--- src/rtl/stream_sel_pkg.sv ---
// stream_sel_pkg: shared definitions for the stream selector.
//   mode_e     : encoding of the 2-bit mode port (FIXED, ROUND_ROBIN, FREEZE, BLANK)
//   clog2_u    : ceiling log2 for elaboration-time sizing
//   ch_width   : channel index width, never less than one bit
package stream_sel_pkg;

  typedef enum logic [1:0] {
    MODE_FIXED  = 2'd0,
    MODE_RR     = 2'd1,
    MODE_FREEZE = 2'd2,
    MODE_BLANK  = 2'd3
  } mode_e;

  function automatic int unsigned clog2_u(input int unsigned n);
    int unsigned w;
    w = 0;
    if (n > 1) begin
      for (int unsigned v = n - 1; v > 0; v = v >> 1) begin
        w = w + 1;
      end
    end
    return w;
  endfunction

  function automatic int unsigned ch_width(input int unsigned n);
    return (clog2_u(n) == 0) ? 1 : clog2_u(n);
  endfunction

endpackage

--- src/rtl/stream_sel_sched_period_timer.sv ---
// period_timer: free-running hold-period counter.
//   clk, rst : rising-edge clock, synchronous active-high reset
//   period   : hold period in clocks, 0 behaves as 1; sampled live
//   term     : high while the coming rising edge is a terminal edge
// The >= compare lets a period shrink below the current count end the
// period on the next edge instead of wrapping through the full range.
module period_timer #(
  parameter int unsigned CNT_W = 8
) (
  input  logic             clk,
  input  logic             rst,
  input  logic [CNT_W-1:0] period,
  output logic             term
);

  logic [CNT_W-1:0] cnt_q;
  logic [CNT_W-1:0] cnt_d;
  logic [CNT_W-1:0] eff_m1;

  always_comb begin
    eff_m1 = (period == '0) ? '0 : period - CNT_W'(1);
    term   = (cnt_q >= eff_m1);
    cnt_d  = term ? '0 : cnt_q + CNT_W'(1);
  end

  always_ff @(posedge clk) begin
    if (rst) begin
      cnt_q <= '0;
    end else begin
      cnt_q <= cnt_d;
    end
  end

endmodule

--- src/rtl/stream_sel_sched.sv ---
// stream_sel_sched: N-channel data-stream selector with programmable hold.
//   clk, rst   : rising-edge clock, synchronous active-high reset
//   mode       : 0 FIXED, 1 ROUND_ROBIN, 2 FREEZE, 3 BLANK
//   sel        : channel index for FIXED mode
//   period     : hold period in clocks (0 behaves as 1)
//   din        : flattened channels, channel k at [k*DATA_W +: DATA_W]
//   din_valid  : per-channel valid
//   d_out      : registered selected data
//   d_valid    : registered valid for d_out
//   cur_ch     : channel currently on d_out
//   tick       : one-cycle pulse in the cycle after each update edge
// Optional macro STREAM_SEL_SKIP_INVALID_EN: round-robin skips channels
// whose valid is low; with none valid, data and channel hold and d_valid
// drops.
module stream_sel_sched
  import stream_sel_pkg::*;
#(
  parameter  int unsigned NUM_CH = 4,
  parameter  int unsigned DATA_W = 8,
  parameter  int unsigned CNT_W  = 8,
  localparam int unsigned CH_W   = ch_width(NUM_CH)
) (
  input  logic                     clk,
  input  logic                     rst,
  input  logic [1:0]               mode,
  input  logic [CH_W-1:0]          sel,
  input  logic [CNT_W-1:0]         period,
  input  logic [NUM_CH*DATA_W-1:0] din,
  input  logic [NUM_CH-1:0]        din_valid,
  output logic [DATA_W-1:0]        d_out,
  output logic                     d_valid,
  output logic [CH_W-1:0]          cur_ch,
  output logic                     tick
);

  // Channels padded to a power of two so any CH_W-bit index stays in range.
  localparam int unsigned SLOTS = 2 ** CH_W;

  logic [SLOTS*DATA_W-1:0] din_pad;
  logic [SLOTS-1:0]        vld_pad;
  logic                    term;
  mode_e                   mode_s;

  logic [DATA_W-1:0] d_out_q, d_out_d;
  logic              d_valid_q, d_valid_d;
  logic [CH_W-1:0]   cur_ch_q, cur_ch_d;
  logic [CH_W-1:0]   rr_ptr_q, rr_ptr_d;
  logic              tick_q, tick_d;

  assign din_pad = (SLOTS*DATA_W)'(din);
  assign vld_pad = SLOTS'(din_valid);
  assign mode_s  = mode_e'(mode);

  period_timer #(
    .CNT_W(CNT_W)
  ) u_timer (
    .clk   (clk),
    .rst   (rst),
    .period(period),
    .term  (term)
  );

`ifdef STREAM_SEL_SKIP_INVALID_EN
  logic            pick_found;
  logic [CH_W-1:0] pick_idx;
  logic [CH_W-1:0] pick_nxt;

  // Cyclic search for the first valid channel starting at rr_ptr.
  always_comb begin
    int unsigned c;
    pick_found = 1'b0;
    pick_idx   = '0;
    c          = 0;
    for (int unsigned i = 0; i < NUM_CH; i++) begin
      c = 32'(rr_ptr_q) + i;
      if (c >= NUM_CH) begin
        c = c - NUM_CH;
      end
      if (!pick_found && vld_pad[c[CH_W-1:0]]) begin
        pick_found = 1'b1;
        pick_idx   = c[CH_W-1:0];
      end
    end
    pick_nxt = (pick_idx == CH_W'(NUM_CH - 1)) ? '0 : pick_idx + CH_W'(1);
  end
`endif

  always_comb begin
    d_out_d   = d_out_q;
    d_valid_d = d_valid_q;
    cur_ch_d  = cur_ch_q;
    rr_ptr_d  = rr_ptr_q;
    tick_d    = term;
    if (term) begin
      case (mode_s)
        MODE_FIXED: begin
          if (32'(sel) < NUM_CH) begin
            d_out_d   = din_pad[sel*DATA_W +: DATA_W];
            d_valid_d = vld_pad[sel];
            cur_ch_d  = sel;
          end else begin
            d_out_d   = '0;
            d_valid_d = 1'b0;
          end
        end
        MODE_RR: begin
`ifdef STREAM_SEL_SKIP_INVALID_EN
          if (pick_found) begin
            d_out_d   = din_pad[pick_idx*DATA_W +: DATA_W];
            d_valid_d = 1'b1;
            cur_ch_d  = pick_idx;
            rr_ptr_d  = pick_nxt;
          end else begin
            d_valid_d = 1'b0;
          end
`else
          d_out_d   = din_pad[rr_ptr_q*DATA_W +: DATA_W];
          d_valid_d = vld_pad[rr_ptr_q];
          cur_ch_d  = rr_ptr_q;
          rr_ptr_d  = (rr_ptr_q == CH_W'(NUM_CH - 1)) ? '0 : rr_ptr_q + CH_W'(1);
`endif
        end
        MODE_FREEZE: begin
        end
        MODE_BLANK: begin
          d_out_d   = '0;
          d_valid_d = 1'b0;
        end
        default: begin
        end
      endcase
    end
  end

  always_ff @(posedge clk) begin
    if (rst) begin
      d_out_q   <= '0;
      d_valid_q <= 1'b0;
      cur_ch_q  <= '0;
      rr_ptr_q  <= '0;
      tick_q    <= 1'b0;
    end else begin
      d_out_q   <= d_out_d;
      d_valid_q <= d_valid_d;
      cur_ch_q  <= cur_ch_d;
      rr_ptr_q  <= rr_ptr_d;
      tick_q    <= tick_d;
    end
  end

  assign d_out   = d_out_q;
  assign d_valid = d_valid_q;
  assign cur_ch  = cur_ch_q;
  assign tick    = tick_q;

endmodule

--- config.mk ---
export PLATFORM = asap7
export DESIGN_NAME = stream_sel_sched
export DESIGN_NICKNAME = d
export VERILOG_FILES = /design/src/rtl/stream_sel_pkg.sv /design/src/rtl/stream_sel_sched_period_timer.sv /design/src/rtl/stream_sel_sched.sv
export SDC_FILE = /design/constraint.sdc
export NUM_CORES = 1
export LEC_CHECK = 0
export BUFFER_PORTS_ARGS = -buffer_cell BUFx2_ASAP7_75t_R
export CORE_ASPECT_RATIO = 0.8
export CORE_UTILIZATION = 45
export CORNER = BC
export DETAILED_ROUTE_END_ITERATION = 16
export PLACE_DENSITY_LB_ADDON = 0.05
export SLEW_MARGIN = 20
export SYNTH_ARGS = -nofsm -noshare
export SYNTH_HDL_FRONTEND = slang
export SYNTH_HIERARCHICAL = 1
export SYNTH_MINIMUM_KEEP_SIZE = 0
export SYNTH_SLANG_ARGS = --single-unit
export TNS_END_PERCENT = 30
--- constraint.sdc ---
# times in ps, capacitances in fF
create_clock -name clk -period 430 [get_ports clk]
set_input_delay 86 -clock clk [delete_from_list [all_inputs] [get_ports clk]]
set_output_delay 86 -clock clk [all_outputs]
set_load 1 [all_outputs]
---- Word level (Yosys, flattened, before mapping) ----
Cells that the tools add are included.
word-level totals
  bits in registers ....................... 22
  word-level logic and storage cells ...... 34
  output and inout bits ................... 12
  bits of input ports ..................... 50
cells by class
  reduce and logical (&&, ||, !) cells .... 8
  eq/ne operators ......................... 3
  $add $sub $neg .......................... 3
  multiplexer cells ....................... 9
  order comparisons ....................... 3
  shifts and indexed selects .............. 2
operators with widths
  cell                 number
  $shiftx 32x6->8      2
  $pmux 8 s3           1
  $add 8x1->8 const B  1
  $ge 8x8->1           1
  $logic_not 8->1      1
  $mux 8               1
  $sub 8x1->8 const B  1
  $lt 2x3->1 const B   2
  $reduce_and 2->1     3
  $bmux 1 s2           2
  $eq 2x2->1 const B   2
  $pmux 2 s2           1
  $pmux 1 s3           1
  $reduce_bool 3->1    1
  $add 2x1->2 const B  1
  $eq 2x1->1 const B   1
  $logic_not 2->1      1
  $mux 1               2
  $mux 2               1
  $reduce_bool 2->1    1
  $reduce_or 2->1      1

---- Depth between registers and ports, before layout ----
Gate-level depths: netlist of run 1.
  word-level depth ........................ 4
  mapped depth ............................ 12
  mapped depth without buffers ............ 9

---- Modules after synthesis ----
The synthesis of run 1 kept the hierarchy.
modules (own cells, without submodules)
  module            seq. area each (sq um)  instances  cells each  area an instance (sq um)
  stream_sel_sched  4.082                   1          190         20.252
  period_timer      2.333                   1          87          11.095

---- Least setup slack after synthesis of run 1 ----
Ideal clock, no wire load.
  path type ............................... input port to flip-flop
  start ................................... input period[3]
  end ..................................... register d_out_q[0], in the netlist d_out[0]
  data required time ...................... 414.6 ps
  setup time .............................. 15.4 ps
  slack ................................... 93.7 ps
  stages on the path ...................... 11
  arrival time ............................ 320.9 ps
  path buffers ............................ 2
  path through ............................ OR4x1 BUFx6f OA21x2 OA33x2 AO32x1 AO21x1 NAND2x1 BUFx2 OAI21x1 NAND2x1 AND4x2
between the ends
  word-level cells in the longest chain between the ends .. 4
  elaborated cells on any way between the ends .. 5
  those cells by class .................... 1 x add/sub; 1 x order compare; 1 x mux; 2 x reduce/logical
ends and longest elaborated chain
  item                                            RTL line                             RTL
  from (decl)                                     stream_sel_sched.sv:27               input logic [CNT_W-1:0] period,
  $sub 8x1->8 or $logic_not 8->1 (tied branches)  stream_sel_sched_period_timer.sv:21  eff_m1 = (period == '0) ? '0 : period - CNT_W'(1);
  $mux 8 *                                        stream_sel_sched_period_timer.sv:21
  $ge 8x8->1 *                                    stream_sel_sched_period_timer.sv:22  term = (cnt_q >= eff_m1);
  via term                                        stream_sel_sched.sv:41               logic term;
  $reduce_and 2->1 (no line) *                    -
  to (signal assigned)                            stream_sel_sched.sv:143              d_out_q <= d_out_d;
  to (decl)                                       stream_sel_sched.sv:44               logic [DATA_W-1:0] d_out_q, d_out_d;
The timed path passes the listed nets; every way through them passes the cells marked *.
A chain may end at the register's enable or synchronous reset.

---- Worst setup path in the final report of run 1 ----
  start ................................... input period[0]
  end ..................................... register d_valid_q, in the netlist d_valid
between the ends
  word-level cells in the longest chain between the ends .. 4
  elaborated cells on any way between the ends .. 5
  those cells by class .................... 1 x add/sub; 1 x order compare; 1 x mux; 2 x reduce/logical
ends and longest elaborated chain
  item                                            RTL line                             RTL
  $sub 8x1->8 or $logic_not 8->1 (tied branches)  stream_sel_sched_period_timer.sv:21
  $mux 8 *                                        stream_sel_sched_period_timer.sv:21
  $ge 8x8->1 *                                    stream_sel_sched_period_timer.sv:22
  via term                                        stream_sel_sched.sv:41
  $reduce_and 2->1 (no line) *                    -
  to (signal assigned)                            stream_sel_sched.sv:144              d_valid_q <= d_valid_d;
  to (decl)                                       stream_sel_sched.sv:45               logic d_valid_q, d_valid_d;
Marks and branches as above.

==> summary.md, run 1 <==
* **final worst-path cycle share** 79.46%
* **Synth Instances** 277
* **instance area at placement** 35.43 µm²
* **M4 Routed Length** 52 µm
* **routed via count divided by cell count** 6.726
* **CTS tree** done
* **Critical Path Start Type** primary input
* **final design utilization** 52.82%
* **average instance area after synthesis** 0.1132 µm²
* **slowest cell on the critical path** AND3x1_ASAP7_75t_R
* **CTS H-tree depth** 1
* **drt first-iter violations** 56
* **Seq/Total Area, Yosys** 20.47%
* **post-route cell area** 35.76 µm²
* **worst slew slack as a fraction of its limit** 61.24%
* **area of the die** 107.2 µm²
* **count of buffers from port buffering** 61
* **core region area** 67.71 µm²
* **CTS Sinks** 22
* **Period minus WS final** 341.7 ps
* **share of synthesized registers carrying an async set or reset** 0%
* **number of pins exceeding their max-slew limit in the final report** 0
* **area of the multi-input gates** 21.13 µm²
* **count of hold-fix buffers inserted at cts** 0
* **Final Skew** 3.676 ps
* **number of buffers inserted to repair setup after CTS** 0
* **clock slew seen by the registers of the worst setup and hold paths** 28 ps
* **count of final setup violators** 0
* **Antenna Cells** 0
* **pin slew with the least headroom to its limit** 124.0 ps
* **Hold Path Class** flip-flop to flip-flop
* **worst-case clock buffer depth** 2
* **max capacitance violation total** 0
* **syn nets** 327
* **required time of the critical path** 467 ps
* **Leak Pwr** 22.15 nW
* **pin count of the biggest net entering global routing** 38
* **starting density of the core** 46.30%
* **cell area power density** 6300 mW/mm²
* **post-detailed-routing wire length** 648 µm
* **WL M3** 289 µm
* **maximum achievable frequency** 2.927 GHz
* **FF+latch area** 6.415 µm²
* **M2 Wirelength** 272 µm
* **run status** finished clean
* **layout overhead on the synthesized area** 14.09%
* **global placement routability congestion** 0.5941
* **highest routing layer actually used** M5
* **Chip Height** 9.465 µm
* **Fin Setup TNS** 0 ps
* **data arrival time at the worst-slack endpoint** 378 ps
* **number of clock buffers inserted by TritonCTS** 3
* **row count** 27
* **Crit Path Category** primary input to flip-flop
* **delay contributed by the slowest stage of the critical path** 59 ps
* **wire length of the first global-routing pass** 1057 µm
* **via total after detailed routing** 2,549
* **peak supply drop** 1767 µV
* **DP HPWL** 497.7 µm
* **final hold vios** 0
* **clock latency at the later pin of the worst-skew pair** 36 ps
* **floorplan die width** 11.33 µm
* **synthesis warning total** 33
* **global route overflow** 0
* **Distinct cells, synth** 38
* **buffer cell driving the clock tree root** BUFx2_ASAP7_75t_R
* **Ports** 62
* **remaining design rule violation count** 0
* **Netlist Area Pre-Place** 31.35 µm²
* **cell breakdown of the critical path** BUFx2, OR4x1, OA21x2, OA33x2, AO32x1, AO21x1, NAND2x1, AND3x1, OAI21x1, AND4x2
* **critical path fanouts, max** 12
* **residual antenna-violating net count after detailed routing** 0
* **vias in the first global route** 2,410
* **endpoint class of the critical path** flip-flop
* **Design Power** 225.3 µW
* **wire length per cell after detailed routing** 1.710 µm
* **setup repair after global routing missed its margin** no
* **post-synthesis register bit count** 22
* **CTS resizes** 0
* **number of detailed-route iterations in the first pass** 4
* **overall global routing resource usage** 7.665%
* **top_reg_cell synth** DFFHQNx1_ASAP7_75t_R
* **Filler Cell Count** 416
* **nets** 376
* **share of cells above drive strength 1** 46.77%
-- routing by layer --
layer	vias up	track usage (%)
M1	1071	-
M2	1316	18.38
M3	123	13.48
M4	39	3.035
M5	0	2.636
M6	0	0
M7	-	0
-- worst max-delay path: cells and delay by family --
family	cells	cell delay [ps]
AO/OA/AOI/OAI	5	109
buffers and inverters	1	15
AND/OR/NAND/NOR	4	161
-- synth_stat cells (2+ instances only) --
library cell           n  share of area [%]
OR3x1_ASAP7_75t_R      6                1.7
OA211x2_ASAP7_75t_R   20                7.4
BUFx3_ASAP7_75t_R      4                1.1
OR4x1_ASAP7_75t_R      4                1.3
BUFx2_ASAP7_75t_R      7                1.6
NOR2x1_ASAP7_75t_R     2               0.56
OR5x1_ASAP7_75t_R      2               0.74
OR2x2_ASAP7_75t_R      4                1.1
DFFHQNx1_ASAP7_75t_R  22                 20
AOI211x1_ASAP7_75t_R   2                1.1
XNOR2x2_ASAP7_75t_R    6                3.1
INVx1_ASAP7_75t_R     41                5.7
AO221x1_ASAP7_75t_R   12                5.6
XOR2x2_ASAP7_75t_R     3                1.5
AND3x2_ASAP7_75t_R     3               0.98
NAND2x1_ASAP7_75t_R   31                8.7
OA21x2_ASAP7_75t_R     4                1.3
OAI21x1_ASAP7_75t_R   13                4.8
OA33x2_ASAP7_75t_R     2               0.93
AND2x2_ASAP7_75t_R    30                8.4
AO21x1_ASAP7_75t_R    25                7.0
BUFx12f_ASAP7_75t_R    2                1.7
AND4x1_ASAP7_75t_R     3               0.98
AND3x1_ASAP7_75t_R     4                1.1
NOR3x1_ASAP7_75t_R     2                1.0
BUFx6f_ASAP7_75t_R     3                1.4
AND4x2_ASAP7_75t_R     9                3.3
-- final cells by class --
| class | count | area share, % |
|---|---|---|
| Clock buffer | 4 | 0.9376 |
| Inverter | 42 | 5.218 |
| Multi-Input combinational cell | 196 | 59.07 |
| Sequential cell | 22 | 17.94 |
| Tap cell | 54 | 4.403 |
| Timing Repair Buffer | 61 | 12.43 |
-- cells by family after synthesis --
logic type	synth area share (%)
and+or+nand+nor	30.70
AOI/OAI and AO/OA	31.67
DFF	20.47
xor gates and xnor gates	4.605
adders and majority gates	0.4186
buffers and inverters	12.14
-- power by group --
group	total (mW)	internal, mW	switching (mW)
combinational	0.0835	0.0492	0.0342
clock	0.0396	0.0151	0.0245
sequential	0.102	0.0913	0.0108
total	0.225	0.156	0.0696
-- path summary, 6_finish.rpt --
check / startpoint / end / slack (ps) / cells after the start
setup reg to reg: u_timer/cnt_q[6] / d_valid / 135 / 9
hold / removal: d_out[4] / d_out[4] / 46 / 2
hold reg to reg: d_out[4] / d_out[4] / 46 / 2
setup / recovery: period[0] / d_valid / 88 / 10
-- placed cells by master, fill, tap and decap left out, drive strengths merged, types with 2 or more instances in the layout --
cell    instances
OR3             6
XOR2            3
BUF            65
OA211          20
INV            42
OAI21          13
OA33            2
NOR2            3
AO221          12
OA21            4
XNOR2           6
AND2           30
OR5             2
OR2             4
DFFHQN         22
OR4             4
AO21           25
AOI211          2
NOR3            2
AND3            7
AND4           12
NAND2          31
-- registers in the layout (all words and copies together), names as in the netlist --
signal and cells:
tick 1, u_timer/cnt_q 8, rr_ptr_q 2, cur_ch 2, d_out 8, d_valid 1
-- per-stage QoR --
stage               setup slack (ps)  hold WS (ps)  instances
finish                         88.31         46.37        379
global route                   82.93         47.73        379
CTS                            92.05         46.66        379
detailed placement             48.12         45.57        375
global placement               48.94         45.53        375
floorplan                      93.72         44.59        277
Note: power is estimated with default switching activity, not from simulation.
==> run 2: changes to the inputs <==
==> constraint.sdc (replaced) <==
# times in ps, capacitances in fF
create_clock -name clk -period 320 [get_ports clk]
set_input_delay 64 -clock clk [delete_from_list [all_inputs] [get_ports clk]]
set_output_delay 64 -clock clk [all_outputs]
set_load 1 [all_outputs]
==> summary.md, run 2 (synthesis gave the netlist of run 1 again) <==
* **count of final setup violators** 0, unchanged
* **Filler Cell Count** 402, -3.4%
* **area of the die** 107.2 µm², unchanged
* **clock latency at the later pin of the worst-skew pair** 36 ps, about the same
* **remaining design rule violation count** 0, unchanged
* **max capacitance violation total** 0, unchanged
* **worst slew slack as a fraction of its limit** 63.66%, +2.4 points
* **starting density of the core** 46.30%, unchanged
* **row count** 27, unchanged
* **Chip Height** 9.465 µm, unchanged
* **global route overflow** 0, unchanged
* **CTS Sinks** 22, unchanged
* **Antenna Cells** 0, unchanged
* **number of detailed-route iterations in the first pass** 3, -1
* **clock slew seen by the registers of the worst setup and hold paths** 28 ps, about the same
* **share of cells above drive strength 1** 48.97%, +2.2 points
* **layout overhead on the synthesized area** 18.65%
* **wire length per cell after detailed routing** 1.669 µm, -2.4%
* **CTS tree** done
* **Leak Pwr** 24.19 nW, +9.2%
* **global placement routability congestion** 0.5642, -5.0%
* **cell breakdown of the critical path** BUFx2, OR4x1, BUFx3, NOR3x1, OA33x2, AO32x1, AO21x1, NAND2x1, BUFx3, NAND2x1, AO221x1, AND4x2
* **setup repair after global routing missed its margin** no
* **routed via count divided by cell count** 6.779, +0.79%
* **count of buffers from port buffering** 61, unchanged
* **delay contributed by the slowest stage of the critical path** 45 ps, -15 ps
* **final hold vios** 0, unchanged
* **Ports** 62, unchanged
* **FF+latch area** 6.415 µm², unchanged
* **Period minus WS final** 288.7 ps
* **via total after detailed routing** 2,664, +4.5%
* **DP HPWL** 518.6 µm, +4.2%
* **Hold Path Class** primary input to flip-flop
* **Crit Path Category** primary input to flip-flop
* **Design Power** 298.1 µW, +32%
* **nets** 391, +4.0%
* **wire length of the first global-routing pass** 1083 µm, +2.5%
* **endpoint class of the critical path** flip-flop
* **Final Skew** 3.631 ps, -0.04574 ps
* **drt first-iter violations** 66, +18%
* **post-detailed-routing wire length** 656 µm, +1.2%
* **number of buffers inserted to repair setup after CTS** 0, unchanged
* **maximum achievable frequency** 3.464 GHz
* **pin count of the biggest net entering global routing** 38, unchanged
* **worst-case clock buffer depth** 2, unchanged
* **buffer cell driving the clock tree root** BUFx2_ASAP7_75t_R
* **peak supply drop** 2358 µV, +33%
* **core region area** 67.71 µm², unchanged
* **residual antenna-violating net count after detailed routing** 0, unchanged
* **Critical Path Start Type** primary input
* **CTS H-tree depth** 1, unchanged
* **data arrival time at the worst-slack endpoint** 315 ps, -63 ps
* **cell area power density** 8014 mW/mm², +27%
* **number of clock buffers inserted by TritonCTS** 3, unchanged
* **overall global routing resource usage** 7.700%, +0.035 points
* **final worst-path cycle share** 90.22%
* **leading cell types in the layout, fill and taps excluded** 64 x BUFx2_ASAP7_75t_R, 41 x INVx1_ASAP7_75t_R, 31 x NAND2x1_ASAP7_75t_R
* **required time of the critical path** 347 ps, -120 ps
* **number of pins exceeding their max-slew limit in the final report** 0, unchanged
* **floorplan die width** 11.33 µm, unchanged
* **most common cell after layout, fill and taps aside** BUFx2_ASAP7_75t_R
* **Final Hold Slack** 34.26 ps, -12.11 ps
* **critical path fanouts, max** 9, -3
* **run status** finished clean
* **CTS resizes** 0, unchanged
* **pin slew with the least headroom to its limit** 116.3 ps, -7.719 ps
* **vias in the first global route** 2,542, +5.5%
* **area of the multi-input gates** 21.13 µm², unchanged
* **slowest cell on the critical path** OR4x1_ASAP7_75t_R
* **count of hold-fix buffers inserted at cts** 0, unchanged
## run 2: layout make-up
cell class / instances / share of cell area, %
clock buffer: 3 / 0.5880
inverter: 42 / 5.018
multi-input combinational: 196 / 56.80
sequential: 22 / 17.25
tap: 54 / 4.234
timing repair buffer: 76 / 16.11
## run 2: power by group
| part | switching [mW] | leakage (nW) | total [mW] | internal (mW) |
|---|---|---|---|---|
| sequential | 0.0148 | 3.60 | 0.138 | 0.123 |
| clock | 0.0314 | 0.130 | 0.0443 | 0.0129 |
| combinational | 0.0469 | 20.5 | 0.116 | 0.0694 |
| total | 0.0931 | 24.2 | 0.298 | 0.205 |
## run 2: worst paths after layout
path                            slack [ps]        startpoint          end  cells past startpoint
worst max-delay path                    31         period[3]     d_out[7]                     12
worst min-delay path                    34               rst    cur_ch[1]                      2
worst min register to register          47          d_out[1]     d_out[1]                      2
worst max register to register          54  u_timer/cnt_q[6]  rr_ptr_q[0]                     10
## run 2: per-layer routing
metal | vias up | track usage (%) | wire length (µm)
M2 | 1370 | 17.87 | 276
M7 | - | 0 | 0
M4 | 41 | 3.112 | 63
M6 | 0 | 0 | 0
M1 | 1100 | - | -
M5 | 0 | 2.316 | 33
M3 | 153 | 14.25 | 281
## run 2: through the flow
stage / setup WS (ps) / instance area, µm² / TNS, ps / utilization (%) / instances
after floorplan: 5.716 / 31.35 / 0 / - / 277
after global placement: -7.279 / 36.97 / -66.88 / 54.61 / 390
after detailed placement: -8.544 / 36.97 / -77.66 / 54.61 / 390
after CTS: 33.98 / 37.19 / 0 / 54.93 / 393
after global routing: 25.33 / 37.19 / 0 / 54.93 / 393
final: 31.30 / 37.19 / 0 / 54.93 / 393
## run 2: critical path: cells and delay by family
kind	cells	cell delay [ps]
AOI/OAI and AO/OA	4	75
buffers and inverters	3	55
and+or+nand+nor	5	118
==> run 3: changes to the inputs <==
--- a/config.mk
+++ b/config.mk
@@ -11,7 +11,6 @@
 export CORNER = BC
 export DETAILED_ROUTE_END_ITERATION = 16
 export PLACE_DENSITY_LB_ADDON = 0.05
-export SLEW_MARGIN = 20
 export SYNTH_ARGS = -nofsm -noshare
 export SYNTH_HDL_FRONTEND = slang
 export SYNTH_HIERARCHICAL = 1
==> constraint.sdc (replaced) <==
# times in ps, capacitances in fF
create_clock -name clk -period 260 [get_ports clk]
set_input_delay 52 -clock clk [delete_from_list [all_inputs] [get_ports clk]]
set_output_delay 52 -clock clk [all_outputs]
set_load 1 [all_outputs]
==> summary.md, run 3 (synthesis gave the netlist of run 1 again) <==
* **kind of cell adding the most delay to the critical path** compound AO/OA/AOI/OAI gates
* **register-to-register setup slack** 5 ps, -48 ps
* **starting density of the core** 46.30%, unchanged
* **count of buffers from port buffering** 61, unchanged
* **clock slew seen by the registers of the worst setup and hold paths** 29 ps, about the same
* **Chip Height** 9.465 µm, unchanged
* **Final Hold Slack** 21.43 ps, -12.83 ps
* **leading cell types in the layout, fill and taps excluded** 61 x BUFx2_ASAP7_75t_R, 41 x INVx1_ASAP7_75t_R, 30 x AND2x2_ASAP7_75t_R
* **maximum achievable frequency** 3.895 GHz
* **worst-case clock buffer depth** 2, unchanged
* **clock latency at the later pin of the worst-skew pair** 36 ps, about the same
* **max capacitance violation total** 0, unchanged
* **core region area** 67.71 µm², unchanged
* **share of cells above drive strength 1** 52.23%, +3.3 points
* **count of final setup violators** 0, unchanged
* **via total after detailed routing** 2,799, +5.1%
* **residual antenna-violating net count after detailed routing** 0, unchanged
* **Crit path top cell by count** BUFx3_ASAP7_75t_R
* **worst slew slack as a fraction of its limit** 64.14%, +0.49 points
* **critical path launch point** period[1]
* **floorplan die width** 11.33 µm, unchanged
* **vias in the first global route** 2,619, +3.0%
* **wire length of the first global-routing pass** 1121 µm, +3.5%
* **Critical Path Start Type** primary input
* **number of detailed-route iterations in the first pass** 4, +1
* **start of the worst register-to-register path** u_timer/cnt_q[6]
* **Ports** 62, unchanged
* **instance area at placement** 38.37 µm², +3.8%
* **Design Power** 386.2 µW, +30%
* **Antenna Cells** 0, unchanged
* **Crit Path Category** primary input to flip-flop
* **global route overflow** 0, unchanged
* **routed via count divided by cell count** 6.794, +0.22%
* **Buf+Inv Stages, Crit Path** 3, unchanged
* **Worst setup endpoint** d_valid
* **CTS H-tree depth** 1, unchanged
* **row count** 27, unchanged
* **number of clock buffers inserted by TritonCTS** 3, unchanged
* **Critical Path Stages** 12, unchanged
* **final design utilization** 58.01%, +3.1 points
* **endpoint class of the critical path** flip-flop
* **Leak Pwr** 26.41 nW, +9.2%
* **global placement routability congestion** 0.5639, about the same
* **pin slew with the least headroom to its limit** 114.7 ps, -1.555 ps
* **Period minus WS final** 256.7 ps
* **pin count of the biggest net entering global routing** 38, unchanged
* **Final Skew** 3.243 ps, -0.3880 ps
* **setup repair after global routing missed its margin** yes
* **worst r2r dst** d_valid
* **buffer cell driving the clock tree root** BUFx2_ASAP7_75t_R
* **number of pins exceeding their max-slew limit in the final report** 0, unchanged
* **wire length per cell after detailed routing** 1.675 µm, +0.33%
* **post-route cell area** 39.28 µm², +5.6%
* **DP HPWL** 535.4 µm, +3.2%
* **cell breakdown of the critical path** BUFx3, OR4x1, BUFx6f, OA21x2, OA33x2, AO32x1, AO21x1, NAND2x2, OAI21x1, BUFx3, NAND2x1, AND4x2
* **slowest cell on the critical path** OR4x1_ASAP7_75t_R
* **Hold Path Class** primary input to flip-flop
* **nets** 409, +4.6%
* **placed cells** 404, +3.6%
* **area of the die** 107.2 µm², unchanged
* **final worst-path cycle share** 98.73%
* **required time of the critical path** 287 ps, -60 ps
* **remaining design rule violation count** 0, unchanged
* **startpoint of the lowest-slack hold path** rst
* **overall global routing resource usage** 7.947%, +0.25 points
* **post-detailed-routing wire length** 690 µm, +5.2%
* **delay contributed by the slowest stage of the critical path** 29 ps, -16 ps
* **CTS tree** done
* **peak supply drop** 2312 µV, -2.0%
* **Finished Layout Cells** 412, +4.8%
* **most common cell after layout, fill and taps aside** BUFx2_ASAP7_75t_R
* **drt first-iter violations** 81, +23%
* **cell area power density** 9832 mW/mm², +23%
* **final hold vios** 0, unchanged
* **critical path fanouts, max** 11, +2
* **cell count of the worst reg-to-reg path** 10, unchanged
* **run status** finished clean
* **data arrival time at the worst-slack endpoint** 284 ps, -32 ps
* **CTS Sinks** 22, unchanged
* **layout overhead on the synthesized area** 25.30%
==> run 3: repair_timing <==
| action | CTS | global route |
|---|---|---|
| hold buffers | 0 | 0 |
| setup buffers | 0 | 2 |
| endpoints found under the setup margin | 9 | 8 |
| gates cloned | 0 | 2 |
| gates resized for setup | 2 | 5 |
| pin swaps | 0 | 1 |
==> run 3: final cells by class <==
| cell class | instances | area, µm² |
|---|---|---|
| clock buffer | 4 | 0.3353 |
| fill | 407 | 28.43 |
| inverter | 42 | 1.866 |
| multi-input combinational | 197 | 21.39 |
| sequential | 22 | 6.415 |
| tap | 54 | 1.575 |
| timing repair buffer | 93 | 7.698 |
==> run 3: how the worst min path moves through the flow <==
stage	slack (ps)	to	cells past startpoint
after floorplan	43	d_out[1]	2
after global placement	44	d_out[2]	2
after detailed placement	44	d_out[2]	2
after CTS	21	cur_ch[1]	2
after global routing	20	cur_ch[1]	2
final	21	cur_ch[1]	2
==> run 3: per-layer routing <==
metal	up-vias	global-route usage (%)	routed length [µm]	share of wire, %
M7	-	0	0	0
M6	0	0	0	0
M5	2	2.276	35	5.1
M4	44	2.920	65	9.4
M3	158	14.67	301	44
M2	1457	18.88	287	42
M1	1138	-	-	-
==> run 3: per-stage QoR <==
stage | worst slack [ps] | TNS (ps)
detailed placement | -52.67 | -599.1
finish | 3.291 | 0
CTS | 4.039 | 0
floorplan | -36.47 | -353.8
global placement | -49.11 | -560.9
global route | -0.03708 | -0.03708
==> run 3: power by group <==
part / internal (mW) / total (mW) / switching (mW) / leakage, nW
clock network: 0.0250 / 0.0657 / 0.0407 / 0.217
registers: 0.151 / 0.169 / 0.0182 / 3.60
logic: 0.0911 / 0.151 / 0.0601 / 22.6
